===== config.mk =====
export PLATFORM = asap7
export DESIGN_NAME = pulse_event_spacer
export DESIGN_NICKNAME = d
export VERILOG_FILES = /design/src/rtl/pulse_event_spacer.sv
export SDC_FILE = /design/constraint.sdc
export NUM_CORES = 1
export LEC_CHECK = 0
export ABC_AREA = 0
export BUFFER_PORTS_ARGS = -buffer_cell BUFx3_ASAP7_75t_R
export CORE_ASPECT_RATIO = 0.75
export CORE_MARGIN = 1
export CORE_UTILIZATION = 55
export CORNER = BC
export DETAILED_ROUTE_END_ITERATION = 8
export GPL_TIMING_DRIVEN = 0
export MAX_ROUTING_LAYER = M5
export PLACE_DENSITY = 0.79
export SLEW_MARGIN = 25
export SYNTH_ARGS = -nofsm -noshare
export SYNTH_HDL_FRONTEND = slang
export SYNTH_SLANG_ARGS = --single-unit
export TNS_END_PERCENT = 10

===== constraint.sdc =====
# times in ps, capacitances in fF
create_clock -name clk_src -period 740 [get_ports clk_src]
set_input_delay 37 -clock clk_src [delete_from_list [all_inputs] [get_ports clk_src]]
set_output_delay 37 -clock clk_src [all_outputs]
set_load 0.5 [all_outputs]

===== src/rtl/pulse_event_spacer.sv =====
// pulse_event_spacer: queues bursty source-domain events and re-issues them as spaced single-cycle pulses.
// Define PULSE_SPACER_DROP_CNT_EN to add the saturating drop_cnt output.
module pulse_event_spacer #(
  parameter int CTR_WIDTH  = 10,
  parameter int PEND_WIDTH = 4
) (
  input  logic                  clk_src,
  input  logic                  rst_n_src,
  input  logic [CTR_WIDTH-1:0]  cfg_stretch_val,
  input  logic [CTR_WIDTH-1:0]  cfg_gap_val,
  input  logic                  ev_in,
  input  logic                  clr_ovf,
  output logic                  sig_out,
  output logic [PEND_WIDTH-1:0] pend_cnt,
  output logic                  busy,
  output logic                  overflow
`ifdef PULSE_SPACER_DROP_CNT_EN
  ,
  output logic [7:0]            drop_cnt
`endif
);
  typedef enum logic [1:0] {IDLE, EMIT, WAIT} state_e;
  state_e                state_q;
  logic [CTR_WIDTH:0]    wait_q, sum;
  logic [PEND_WIDTH-1:0] pend_q, pend_d;
  logic                  sig_q, busy_q, ovf_q, ovf_d, issue, drop;
  // One bit wider so stretch+gap never wraps.
  assign sum = {1'b0, cfg_stretch_val} + {1'b0, cfg_gap_val};
  assign issue = (state_q == IDLE) && (pend_q != '0);
  assign drop = ev_in && !issue && (&pend_q);
  assign pend_d = drop ? pend_q : pend_q + PEND_WIDTH'(ev_in) - PEND_WIDTH'(issue);
  assign ovf_d = drop | (ovf_q & ~clr_ovf);
  always_ff @(posedge clk_src or negedge rst_n_src) begin
    if (!rst_n_src) begin
      state_q <= IDLE;
      wait_q  <= '0;
      pend_q  <= '0;
      sig_q   <= 1'b0;
      busy_q  <= 1'b0;
      ovf_q   <= 1'b0;
    end else begin
      pend_q <= pend_d;
      ovf_q  <= ovf_d;
      case (state_q)
        IDLE: if (issue) begin
          state_q <= EMIT;
          sig_q   <= 1'b1;
          busy_q  <= 1'b1;
        end
        EMIT: begin
          sig_q  <= 1'b0;
          wait_q <= sum;
          if (sum == '0) begin
            state_q <= IDLE;
            busy_q  <= 1'b0;
          end else state_q <= WAIT;
        end
        WAIT: begin
          wait_q <= wait_q - (CTR_WIDTH+1)'(1);
          if (wait_q == (CTR_WIDTH+1)'(1)) begin
            state_q <= IDLE;
            busy_q  <= 1'b0;
          end
        end
        default: state_q <= IDLE;
      endcase
    end
  end
  assign sig_out  = sig_q;
  assign busy     = busy_q;
  assign pend_cnt = pend_q;
  assign overflow = ovf_q;
`ifdef PULSE_SPACER_DROP_CNT_EN
  logic [7:0] drop_q, drop_d;
  // A clear coinciding with a drop leaves exactly that one drop counted.
  assign drop_d = clr_ovf ? {7'b0, drop} : (drop && drop_q != 8'hff) ? drop_q + 8'd1 : drop_q;
  always_ff @(posedge clk_src or negedge rst_n_src)
    if (!rst_n_src) drop_q <= '0;
    else drop_q <= drop_d;
  assign drop_cnt = drop_q;
`endif
endmodule

Word-level counts from Yosys, hierarchy flattened
Cells that the tools add are included.
{"block": "op_classes", "n_addsub": 4, "eq_ne": 6, "mux": 10, "n_bitwise": 3, "n_reduce_logical": 14}
{"operator": "$pmux 11 s2", "count": 1}
{"operator": "$add 10x10->11", "count": 1}
{"operator": "$eq 11x1->1 const B", "count": 1}
{"operator": "$logic_not 11->1", "count": 1}
{"operator": "$sub 11x1->11 const B", "count": 1}
{"operator": "$reduce_and 4->1", "count": 2}
{"operator": "$mux 2", "count": 3}
{"operator": "$ne 2x2->1 const B", "count": 3}
{"operator": "$pmux 2 s3", "count": 1}
{"operator": "$add 4x1->4", "count": 1}
{"operator": "$reduce_and 2->1", "count": 2}
{"operator": "$reduce_bool 2->1", "count": 2}
{"operator": "$reduce_bool 4->1", "count": 1}
{"operator": "$sub 4x1->4", "count": 1}
{"operator": "$logic_and 1x1->1", "count": 3}
{"operator": "$mux 1", "count": 3}
{"operator": "$pmux 1 s3", "count": 1}
{"operator": "$reduce_bool 3->1", "count": 1}
{"operator": "$eq 2x1->1 const B", "count": 1}
{"operator": "$eq 2x2->1 const B", "count": 1}
{"operator": "$logic_not 2->1", "count": 1}
{"operator": "$pmux 1 s2", "count": 1}
{"operator": "$and 1x1->1", "count": 1}
{"operator": "$logic_not 1->1", "count": 1}
{"operator": "2 further kinds", "count": 2}
{"block": "totals", "reg_bits": 20, "input_bits": 24, "output_inout_bits": 7, "elab_cells": 43}

Logic depth before layout (Yosys ltp)
Gate-level depths: netlist (run 1).
{"block": "logic_depth", "ltp_word": 6, "mapped_depth": 10, "ltp_nobuf": 10}

Worst setup path after synthesis (run 1)
No wires, ideal clock.
{"block": "synth_timing", "kind": "input port to flip-flop", "from": "input port cfg_stretch_val[0]", "to": "register busy_q, in the netlist busy", "setup_time_ps": 5.9, "arrival_time_ps": 244.7, "slack_ps": 489.3, "path_stages": 10, "n_path_buf": 0, "path_cell_list": "AND2x2 -> FAx1 -> INVx1 -> OA21x2 -> AO221x1 -> OA211x2 -> OR4x1 -> AND3x2 -> OR5x1 -> OA211x2"}
{"block": "synth_via", "elab_chain_len": 4}
{"element": "start: declaration", "line": "9", "rtl": "input logic [CTR_WIDTH-1:0] cfg_stretch_val,"}
{"element": "$add 10x10->11", "line": "28", "rtl": "assign sum = {1'b0, cfg_stretch_val} + {1'b0, cfg_gap_val};"}
{"element": "$logic_not 11->1", "line": "53", "rtl": "if (sum == '0) begin"}
{"element": "$ne 2x2->1 (no source line)"}
{"element": "$reduce_and 4->1 (no source line)"}
{"element": "end signal: assignment", "line": "39", "rtl": "busy_q <= 1'b0;"}
{"element": "end signal: assignment", "line": "55", "rtl": "busy_q <= 1'b0;"}
{"element": "end signal: assignment", "line": "62", "rtl": "busy_q <= 1'b0;"}
{"element": "end: declaration", "line": "26", "rtl": "logic sig_q, busy_q, ovf_q, ovf_d, issue, drop;"}
No other way between the ends.
A chain may end at the register's enable or synchronous reset.

Final worst setup path (run 1)
{"block": "layout_timing", "from": "register state_q[1]", "to": "register pend_q[2], in the netlist pend_cnt[2]"}
{"block": "layout_via", "elab_chain_len": 5, "elab_cells_between_ends": 6, "cone_classes": "add/sub (1); reduce/logical (5)"}
{"element": "start: declaration", "line": "23", "rtl": "state_e state_q;"}
{"element": "start signal: assignment", "line": "35", "rtl": "state_q <= IDLE;"}
{"element": "start signal: assignment", "line": "46", "rtl": "state_q <= EMIT;"}
{"element": "start signal: assignment", "line": "54", "rtl": "state_q <= IDLE;"}
{"element": "$logic_not 2->1 *", "line": "29", "rtl": "assign issue = (state_q == IDLE) && (pend_q != '0);"}
{"element": "$logic_and 1x1->1 *", "line": "29"}
{"element": "parallel branches: the longest is 3 deep, another holds $sub 4x1->4"}
{"element": "end signal: assignment", "line": "42", "rtl": "pend_q <= pend_d;"}
{"element": "end: declaration", "line": "25", "rtl": "logic [PEND_WIDTH-1:0] pend_q, pend_d;"}
Mark *: on every way between the ends.

==> results of run 1 <==
-- cells by family (layout without fill, tap and decap cells) --
group / Yosys count / count (layout) / share of synthesized area
AO/OA/AOI/OAI: 50 / 50 / 0.219
XOR/XNOR: 27 / 27 / 0.166
adder cells (fa/ha/maj): 10 / 10 / 0.0558
buffers and inverters: 26 / 60 / 0.0558
flip-flops: 20 / 20 / 0.290
other: 1 / 20 / 0.00167
AND/OR/NAND/NOR: 60 / 60 / 0.212
-- routing by layer --
metal	up-vias	GRT usage	routed length (um)
M1	756	-	-
M2	1048	0.175	198
M3	90	0.135	193
M4	23	0.0195	28
M5	0	0.0172	19
M6	0	-	0
M7	-	-	0
-- cells in the final DEF (no fill, tap or decap), types with 9 or more instances in the layout --
master       count
INVx1           20
NAND2x1         16
XNOR2x2         22
AO21x1          15
BUFx3           29
DFFASRHQNx1     20
TIEHIx1         20
OA21x2           9
AND3x1           9
-- stage by stage --
step / power (uW) / area [um^2]
final: 310 / 31.2
after global routing: 320 / 31.2
after CTS: 309 / 31.1
after detailed placement: 286 / 30.7
after global placement: 283 / 30.7
after floorplan: 256 / 27.0
-- Yosys cell counts (all sizes together) --
| master | count |
|---|---|
| XOR2 | 5 |
| NAND2 | 16 |
| NAND3 | 1 |
| AO221 | 3 |
| OA22 | 1 |
| XNOR2 | 22 |
| AND4 | 4 |
| TIEHI | 1 |
| AND3 | 10 |
| AO21 | 15 |
| OR3 | 5 |
| AND2 | 8 |
| OA211 | 8 |
| BUF | 6 |
| OR2 | 6 |
| AOI21 | 5 |
| NOR2 | 4 |
| OR5 | 2 |
| AOI211 | 3 |
| AO32 | 1 |
| DFFASRHQN | 20 |
| INV | 20 |
| OR4 | 3 |
| OA21 | 9 |
| OAI21 | 2 |
| AO31 | 1 |
| FA | 2 |
| MAJ | 8 |
| AO22 | 2 |
| AND5 | 1 |
-- registers in the layout, indices dropped and copies added, names as in the netlist --
| name | cells |
|---|---|
| overflow | 1 |
| busy | 1 |
| wait_q | 11 |
| pend_cnt | 4 |
| sig_out | 1 |
| state_q | 2 |
-- final timing paths --
check                                          endpoint  slack, ps                    from
worst max-delay path            pend_cnt[2]$_DFFE_PN0N_        472  state_q[1]$_DFFE_PN0P_
worst min-delay path                 overflow$_DFF_PN0_          4                 clr_ovf
worst max register to register  pend_cnt[2]$_DFFE_PN0N_        472  state_q[1]$_DFFE_PN0P_
worst min register to register       overflow$_DFF_PN0_         39      overflow$_DFF_PN0_
max in group asynchronous         wait_q[2]$_DFFE_PN0P_        714               rst_n_src
min in group asynchronous         wait_q[8]$_DFFE_PN0P_         12               rst_n_src
-- repair_timing --
item | CTS | global route
hold buffers | 0 | 1
resized for setup | 0 | 0
setup endpoints to repair | 0 | 0
setup buffers | 0 | 0
hold endpoints to repair | 0 | 7
-- power breakdown --
group | total [uW] | switching (uW) | internal, uW
logic | 187 | 78.2 | 109
clock network | 24.3 | 12.7 | 11.6
registers | 98.1 | 27.3 | 70.8
-- cell type report --
| type | instances | area, um^2 | area share |
|---|---|---|---|
| clock buffer | 4 | 0.394 | 0.0126 |
| tap | 42 | 1.22 | 0.0393 |
| sequential | 20 | 7.58 | 0.243 |
| tie | 20 | 0.875 | 0.0281 |
| buffer | 6 | 0.583 | 0.0187 |
| timing repair buffer | 30 | 2.61 | 0.0837 |
| multi-input combinational | 147 | 17.0 | 0.547 |
| inverter | 20 | 0.875 | 0.0281 |
-- worst max-delay path, delay by kind of cell (launching register included) --
family	cells	cell delay, ps
fa+ha+maj	1	17
simple gates	4	62
xor+xnor	3	75
flops	1	62
buf+inv	1	36
==> implementation parameters, run 1 <==
Parameter                              Value

Critical path
  Critical Path End Type ... register
  Maximum fanout count along the critical path ... 8
  Reg2Reg Depth ... 9
  Startpoint types ... register
  CP max-delay cell ... DFFASRHQNx1
  Cell mode on critical path ... XNOR2x2
  CP required ... 761 ps
  Crit path cell chain ... INVx1 > NOR2x1 > AND2x2 > XNOR2x2 > NAND2x1 > FAx1 > XNOR2x2 > XNOR2x2 > NAND2x1
  CP max stage delay ... 62 ps
  Data arrival time of the critical path ... 290 ps
  Crit path kind ... register to register

Timing
  Setup violations, final ... 0
  Top achievable clock speed ... 3730 MHz
  Fin Clk Skew ... 3.23 ps
  Final count of pins violating max slew ... 0
  Headroom to the max-slew limit ... 0.802
  Post-route fraction of the period consumed by the critical path ... 0.362
  Setup repair after global routing missed its margin ... false
  Final hold violations ... 0
  Minimum clock period ... 268 ps
  Worst Setup Slack, final ... 472 ps
  Measured slew at the worst slew-check pin ... around 63 ps
  Final hold slack ... 4.04 ps
  Sum Neg Setup Slack ... 0 ps

GRT
  Pin count of the biggest net entering global routing ... 21
  Total global routing overflow ... 0
  Via count of the first global-routing pass ... between 1500 and 2000
  Global-route wire length before repair ... between 700 and 800 um
  GRT Util Overall ... 0.0929

Logic synthesis
  Dominant cell type by area after synthesis ... DFFASRHQNx1
  Synth unique cells ... 34
  Most area-consuming cells after synthesis ... DFFASRHQNx1 29%, XNOR2x2 14%, NAND2x1 5.4%
  Number of flip-flops and latches in the synthesized netlist ... 20
  Portion of the post-synthesis area used by sequential elements ... 0.290
  Fraction of synthesized cell area taken by the top area cell type ... 0.290
  Gate count after technology mapping ... 194
  Synthesized cell area ... 26.1 um^2
  Number of warnings printed during yosys synthesis ... 1
  Post-synthesis area per instance ... 0.135 um^2

Drt
  Wirelength, routed ... 440 um
  Number of detailed-route iterations in the first pass ... 4
  Final antenna-violating net count ... 0
  Vias per cell ... roughly 6.6
  DR vias ... 1917
  Violation count after the first detailed-route iteration ... 26
  Number of design rule violations left after detail routing ... 0
  Final routed wire length divided by cell count ... 1.52 um

Floorplan
  Core Box Area ... 44.7 um^2
  Chip Height ... 7.97 um
  Horizontal die dimension ... 9.96 um
  DIE AREA ... 79.4 um^2
  Number of rows in the core area ... 21
  Effective utilization at floorplan ... 0.584
  Number of ports placed on the die boundary ... 31

Power and ir drop
  Cell Pwr Density ... roughly 9900 mW/mm^2
  Maximum vdd ir drop ... 2.33 mV
  Leakage dissipation ... 0.0189 uW

Status
  Result of the run ... finished, final reports clean

Final layout
  Ratio of cells with drive above 1 in the final layout ... 0.449
  Number of nets in the layout ... 274
  Synthesis-to-layout area growth ... 19.4%
  Post-route insts no fill ... 289
  Final Core Density ... 0.698
  Number of filler instances in the final layout ... 258
  ANT cells ... 0

Placed design
  Placed wire-length estimate ... 364 um
  Final weighted congestion in routability-driven placement ... 0.578
  Number of placed instances, taps included ... 284
  PortBufs ... 29
  Setup slack after placement ... 461 ps

Clock network
  CTS tree ... done
  Htree depth ... 1
  Clock transition at the register clock pins on the worst setup and hold paths after CTS ... about 26 ps
  Number of CTS-inserted buffers ... 3
  Clock latency at the later pin of the worst-skew pair ... 35 ps
  CTS Buffer Depth ... 2
  Clock root cell ... BUFx2
  Clock sink total ... 20

Flow run
  Number of max-cap violations ... 0

Min path
  Cell depth of the worst min-delay path ... 2
  Type of the tightest min-delay check ... primary input to register
(Power assumes the default switching activity.)
==> inputs of run 2 (changes only) <==
- clock period: 740 -> 270 ps (I/O delays scaled with it)
==> run 2 against run 1 <==
Combinational power grew to 2.8 times the previous value. Sequential share of layout area fell by 0.24 points. Global-route usage up 0.12 points. Critical path depth unchanged. Cell area increased by 0.98%. Flip-flop and latch count stayed put. Critical path type unchanged.
==> implementation parameters, run 2 (synthesized netlist as in run 1, its figures left out) <==
Parameter                              Value

Final layout
  ANT cells ... 0
  Commonest non-fill, non-tap cell in the layout ... BUFx3
  Register bank with the most flops ... wait_q
  Max FFs per register ... 11
  Ratio of cells with drive above 1 in the final layout ... 0.462
  Most frequent cells in the layout ... 29 x BUFx3, 22 x XNOR2x2, 20 x DFFASRHQNx1, 20 x TIEHIx1, 19 x INVx1
  Synthesis-to-layout area growth ... 20.5%
  Post-route insts no fill ... 293
  Summed area of non-filler cells in the final layout ... 31.5 um^2
  Number of nets in the layout ... 278

Clock network
  CTS tree ... done
  Htree depth ... 1
  CTS Buffer Depth ... 2
  Clock root cell ... BUFx2
  Clock latency at the later pin of the worst-skew pair ... 34 ps
  Number of CTS-inserted buffers ... 3
  Buffer count from post-CTS setup fixing ... 0
  Clock sink total ... 20
  Clock transition at the register clock pins on the worst setup and hold paths after CTS ... between 20 and 30 ps

Critical path
  CP required ... 292 ps
  Worst R2R Start ... state_q[1]$_DFFE_PN0P_
  Crit path kind ... register to register
  Reg2reg end ... pend_cnt[2]$_DFFE_PN0N_
  Crit path cell chain ... INVx2 > NOR2x1 > AND2x2 > XNOR2x2 > NAND2x1 > FAx1 > XNOR2x2 > XNOR2x2 > NAND2x1
  Data arrival time of the critical path ... ~280 ps
  Number of buffers and inverters on the critical path ... 1
  Reg-to-reg slack, setup ... 17 ps
  CP max stage delay ... 63 ps
  CP max-delay cell ... DFFASRHQNx1
  Startpoint types ... register
  Reg2Reg Depth ... 9
  Maximum fanout count along the critical path ... 8
  Critical Path End Type ... register
  Cell mode on critical path ... XNOR2x2
  Delay-heaviest family, CP ... XOR/XNOR gates

GRT
  M4 Track Usage GR ... 0.0195
  Global-route wire length before repair ... 750 um
  Most congested layer reported by global routing ... M2
  M3 track demand over resource ... 0.137
  Pin count of the biggest net entering global routing ... 21
  Total global routing overflow ... 0
  M2 demand-to-capacity share in global routing ... 0.177
  Via count of the first global-routing pass ... 1829
  GRT Util Overall ... 0.0942

Floorplan
  Number of rows in the core area ... 21
  Core Box Area ... 44.7 um^2
  DIE AREA ... 79.4 um^2
  Horizontal die dimension ... approximately 10 um
  Chip Height ... 7.97 um
  Effective utilization at floorplan ... 0.584
  Number of ports placed on the die boundary ... 31

Timing
  Final count of pins violating max slew ... 0
  Top achievable clock speed ... 3950 MHz
  Fin Clk Skew ... 2.66 ps
  Sum Neg Setup Slack ... 0 ps
  Minimum clock period ... between 200 and 300 ps
  Headroom to the max-slew limit ... 0.799
  Setup repair after global routing missed its margin ... false
  Measured slew at the worst slew-check pin ... 64.5 ps
  Post-route fraction of the period consumed by the critical path ... 0.938
  Setup violations, final ... 0
  Final hold violations ... 0
  Worst Setup Slack, final ... 16.6 ps

Drt
  Vias per cell ... 6.55
  M3 layer wire length in the routed design ... 196 um
  M2 wire length ... 194 um
  Final routed wire length divided by cell count ... about 1.5 um
  Wire length on M4 ... ~32 um
  Number of design rule violations left after detail routing ... 0
  Final antenna-violating net count ... 0
  Violation count after the first detailed-route iteration ... 27
  Number of detailed-route iterations in the first pass ... 4
  DR vias ... 1920
  Wirelength, routed ... ~440 um

Power and ir drop
  Maximum vdd ir drop ... around 6.4 mV
  Post-layout power ... roughly 850 uW
  Cell Pwr Density ... 27000 mW/mm^2
  Leakage dissipation ... 0.0190 uW

Placed design
  Area post-placement ... 30.7 um^2
  Placed wire-length estimate ... 364 um
  PortBufs ... 29
  Number of placed instances, taps included ... 284
  Final weighted congestion in routability-driven placement ... 0.578
  Setup slack after placement ... 9.09 ps

Min path
  Capture endpoint of the worst hold path ... overflow$_DFF_PN0_
  Type of the tightest min-delay check ... primary input to register
  Startpoint of the worst hold path ... clr_ovf
  Cell depth of the worst min-delay path ... 4

Status
  Result of the run ... finished, final reports clean

Flow run
  Number of max-cap violations ... 0
## run 2: metal layers
layer / vias to the layer above / share of wire
M7: - / 0
M6: 0 / 0
M5: 0 / 0.043
M4: 23 / 0.072
M3: 89 / 0.44
M2: 1044 / 0.44
M1: 764 / -
## run 2: worst max path at each step
stage	from	end	slack, ps	cells after the start
3_3_place_gp	state_q[1]$_DFFE_PN0P_	pend_cnt[2]$_DFFE_PN0N_	10	9
2_1_floorplan	state_q[1]$_DFFE_PN0P_	pend_cnt[2]$_DFFE_PN0N_	25	9
4_1_cts	state_q[1]$_DFFE_PN0P_	pend_cnt[2]$_DFFE_PN0N_	4	9
6_report	state_q[1]$_DFFE_PN0P_	pend_cnt[2]$_DFFE_PN0N_	17	9
3_5_place_dp	state_q[1]$_DFFE_PN0P_	pend_cnt[2]$_DFFE_PN0N_	9	9
5_1_grt	state_q[1]$_DFFE_PN0P_	pend_cnt[2]$_DFFE_PN0N_	9	9
## run 2: area by class of cell
class                      instances  area (um^2)
fill                             254         13.2
inverter                          20        0.889
sequential                        20         7.58
timing repair buffer              34         2.90
buffer                             6        0.583
multi-input combinational        147         17.0
clock buffer                       4        0.394
tie                               20        0.875
tap                               42         1.22
## run 2: worst min-delay path: cells and delay by family
kind | cells | cell delay [ps]
compound gates | 1 | 7
buf+inv | 3 | 33
## run 2: repair_timing
action	4_1_cts	5_1_grt
hold buffers	5	0
hold endpoints to repair	22	0
endpoints found under the setup margin	0	1
gates resized for setup	0	1
## run 2: per-stage QoR
step / hold WS [ps] / utilization
2_1_floorplan: -3.40 / -
3_3_place_gp: 16.8 / 0.687
3_5_place_dp: 16.9 / 0.687
4_1_cts: 3.43 / 0.704
5_1_grt: 3.84 / 0.705
6_report: 3.81 / 0.705
## run 2: where the power goes
| part | total [uW] | leakage, uW | switching [uW] | internal, uW |
|---|---|---|---|---|
| Sequential | 270 | 0.00239 | 75.6 | 194 |
| Clock | 66.5 | 0.000283 | 34.8 | 31.8 |
| Combinational | 515 | 0.0164 | 215 | 300 |
| Total | 851 | 0.0190 | 325 | 526 |
==> inputs of run 3 (changes only) <==
- CELL_PAD_IN_SITES_DETAIL_PLACEMENT: unset -> 1
- CELL_PAD_IN_SITES_GLOBAL_PLACEMENT: unset -> 1
- CORE_UTILIZATION: 55 -> 46
- PLACE_DENSITY: 0.79 -> 0.82
==> run 3 against run 2 <==
Largest power group unchanged. Critical path depth unchanged. Sequential share of layout area about the same. Total power decreased by 0.79%. Non-clock buffer count unchanged. Setup slack got worse by 6.3 ps. Via count increased by 2.4%. Global-route usage decreased by 0.27 points. Utilization decreased by 12 points. Register-to-register slack got worse by 6 ps.
==> implementation parameters, run 3 (synthesized netlist as in run 1, its figures left out) <==
Parameter                              Value

Drt
  DR vias ... a little under 2000
  Number of design rule violations left after detail routing ... 0
  Violation count after the first detailed-route iteration ... 60
  Final antenna-violating net count ... 0
  Vias per cell ... 6.62
  Number of detailed-route iterations in the first pass ... 3
  Final routed wire length divided by cell count ... roughly 1.7 um
  M3 layer wire length in the routed design ... 233 um
  Wire length on M4 ... about 26 um
  Wirelength, routed ... approximately 500 um
  M2 wire length ... 226 um

Placed design
  Final weighted congestion in routability-driven placement ... between 0.5 and 0.6
  Placed wire-length estimate ... 410 um
  PortBufs ... 29

Clock network
  Number of CTS-inserted buffers ... 3
  CTS tree ... done
  Clock latency at the later pin of the worst-skew pair ... approximately 36 ps
  Clock sink total ... 20
  CTS Buffer Depth ... 2
  Clock transition at the register clock pins on the worst setup and hold paths after CTS ... 29 ps
  Clock root cell ... BUFx2
  Buffer count from post-CTS setup fixing ... 0
  Htree depth ... 1

Timing
  Fin Clk Skew ... about 4.0 ps
  Setup violations, final ... 0
  Top achievable clock speed ... 3850 MHz
  Headroom to the max-slew limit ... 0.782
  Minimum clock period ... 260 ps
  Measured slew at the worst slew-check pin ... just under 70 ps
  Final count of pins violating max slew ... 0
  Post-route fraction of the period consumed by the critical path ... 0.962
  Setup repair after global routing missed its margin ... false
  Sum Neg Setup Slack ... 0 ps
  Final hold slack ... around 3.7 ps
  Final hold violations ... 0

Critical path
  Data arrival time of the critical path ... about 280 ps
  CP required ... 292 ps
  Critical Path End Type ... register
  CP max-delay cell ... DFFASRHQNx1
  Crit path kind ... register to register
  Crit path cell chain ... INVx2 > NOR2x1 > AND2x2 > XNOR2x2 > NAND2x1 > FAx1 > XNOR2x2 > XNOR2x2 > NAND2x1
  Delay-heaviest family, CP ... XOR/XNOR gates
  Startpoint types ... register
  Cell mode on critical path ... XNOR2x2
  Number of buffers and inverters on the critical path ... 1
  CP max stage delay ... 65 ps
  Maximum fanout count along the critical path ... 8

Floorplan
  Number of rows in the core area ... 23
  Number of ports placed on the die boundary ... 31
  Effective utilization at floorplan ... 0.487
  DIE AREA ... 91.3 um^2
  Core Box Area ... 53.7 um^2
  Horizontal die dimension ... 10.7 um
  Chip Height ... 8.53 um

GRT
  Pin count of the biggest net entering global routing ... 21
  GRT Util Overall ... 0.0915
  Total global routing overflow ... 0
  Via count of the first global-routing pass ... 1865
  Global-route wire length before repair ... 823 um

Final layout
  Register bank with the most flops ... wait_q
  Number of filler instances in the final layout ... 407
  Max FFs per register ... 11
  ANT cells ... 0
  Number of nets in the layout ... 278
  Most frequent cells in the layout ... 29 x BUFx3, 22 x XNOR2x2, 20 x DFFASRHQNx1, 20 x TIEHIx1, 19 x INVx1
  Synthesis-to-layout area growth ... 20.6%
  Commonest non-fill, non-tap cell in the layout ... BUFx3
  Ratio of cells with drive above 1 in the final layout ... 0.462

Power and ir drop
  Leakage dissipation ... 0.0189 uW
  Part of the total power dissipated in the clock network ... 0.065
  Combinational fraction of design power ... 0.614
  Switching share of power ... 0.394
  Net Switching ... 333 uW
  Maximum vdd ir drop ... 6.73 mV
  Internal ... a little over 500 uW
  Sequential Power Share ... 0.321
  Cell Pwr Density ... 26800 mW/mm^2

Status
  Result of the run ... finished, final reports clean

Flow run
  Number of max-cap violations ... 0

Min path
  Type of the tightest min-delay check ... primary input to register
run 3: cell count changes in the layout (fill, tap and decap cells not counted):
| cell | before | now |
|---|---|---|
| BUFx8 | 1 | 0 |
| INVx3 | 0 | 1 |
run 3: layout make-up:
| type | instances | area (um^2) | share of cell area |
|---|---|---|---|
| well taps | 46 | 1.34 | 0.0426 |
| clock inverters | 1 | 0.0729 | 0.00231 |
| plain buffers | 6 | 0.583 | 0.0185 |
| flip-flops and latches | 20 | 7.58 | 0.241 |
| clock buffers | 3 | 0.219 | 0.00694 |
| tie cells | 20 | 0.875 | 0.0278 |
| inverters | 20 | 0.889 | 0.0282 |
| repair buffers | 34 | 2.90 | 0.0921 |
| multi-input cells | 147 | 17.0 | 0.541 |
run 3: metal layers:
layer,part of all wire,track usage,up-vias
M1,-,-,765
M7,0,-,-
M2,0.45,0.172,1106
M6,0,-,0
M5,0.036,0.0176,0
M4,0.052,0.0157,20
M3,0.46,0.136,76
run 3: stage by stage:
stage                     area [um^2]  worst slack (ps)  total power [uW]  utilization  cells
after detailed placement         30.8              5.43               789        0.575    288
after global placement           30.8              8.22               779        0.575    288
after global routing             31.5              6.39               870        0.587    297
after CTS                        31.5              13.7               845        0.587    297
final                            31.5              10.3               844        0.587    297
after floorplan                  27.0              24.7               702            -    213
run 3: final timing paths:
path,startpoint,endpoint,slack (ps),cells after the start
worst min-delay path,clr_ovf,overflow$_DFF_PN0_,4,4
worst max-delay path,state_q[1]$_DFFE_PN0P_,pend_cnt[2]$_DFFE_PN0N_,10,9
max in group asynchronous,rst_n_src,wait_q[8]$_DFFE_PN0P_,248,3
worst max register to register,state_q[1]$_DFFE_PN0P_,pend_cnt[2]$_DFFE_PN0N_,10,9
min in group asynchronous,rst_n_src,overflow$_DFF_PN0_,4,3
worst min register to register,overflow$_DFF_PN0_,overflow$_DFF_PN0_,38,1
run 3: power by group through the flow:
stage	clock, uW	sequential [uW]	combinational (uW)
after global placement	0	272	507
after global routing	58.9	275	536
after CTS	55.9	270	519
after detailed placement	0	273	516
after floorplan	0	262	440
final	55.0	271	518
run 3: tightest hold or removal path: cells and delay by family:
| family | cells | cell delay (ps) |
|---|---|---|
| buffers and inverters | 3 | 33 |
| AOI/OAI and AO/OA | 1 | 6 |
run 3: repair_timing:
action,in CTS,in global routing
endpoints found under the hold margin,22,0
gates resized for setup,1,0
endpoints found under the setup margin,1,0
hold buffers,5,0
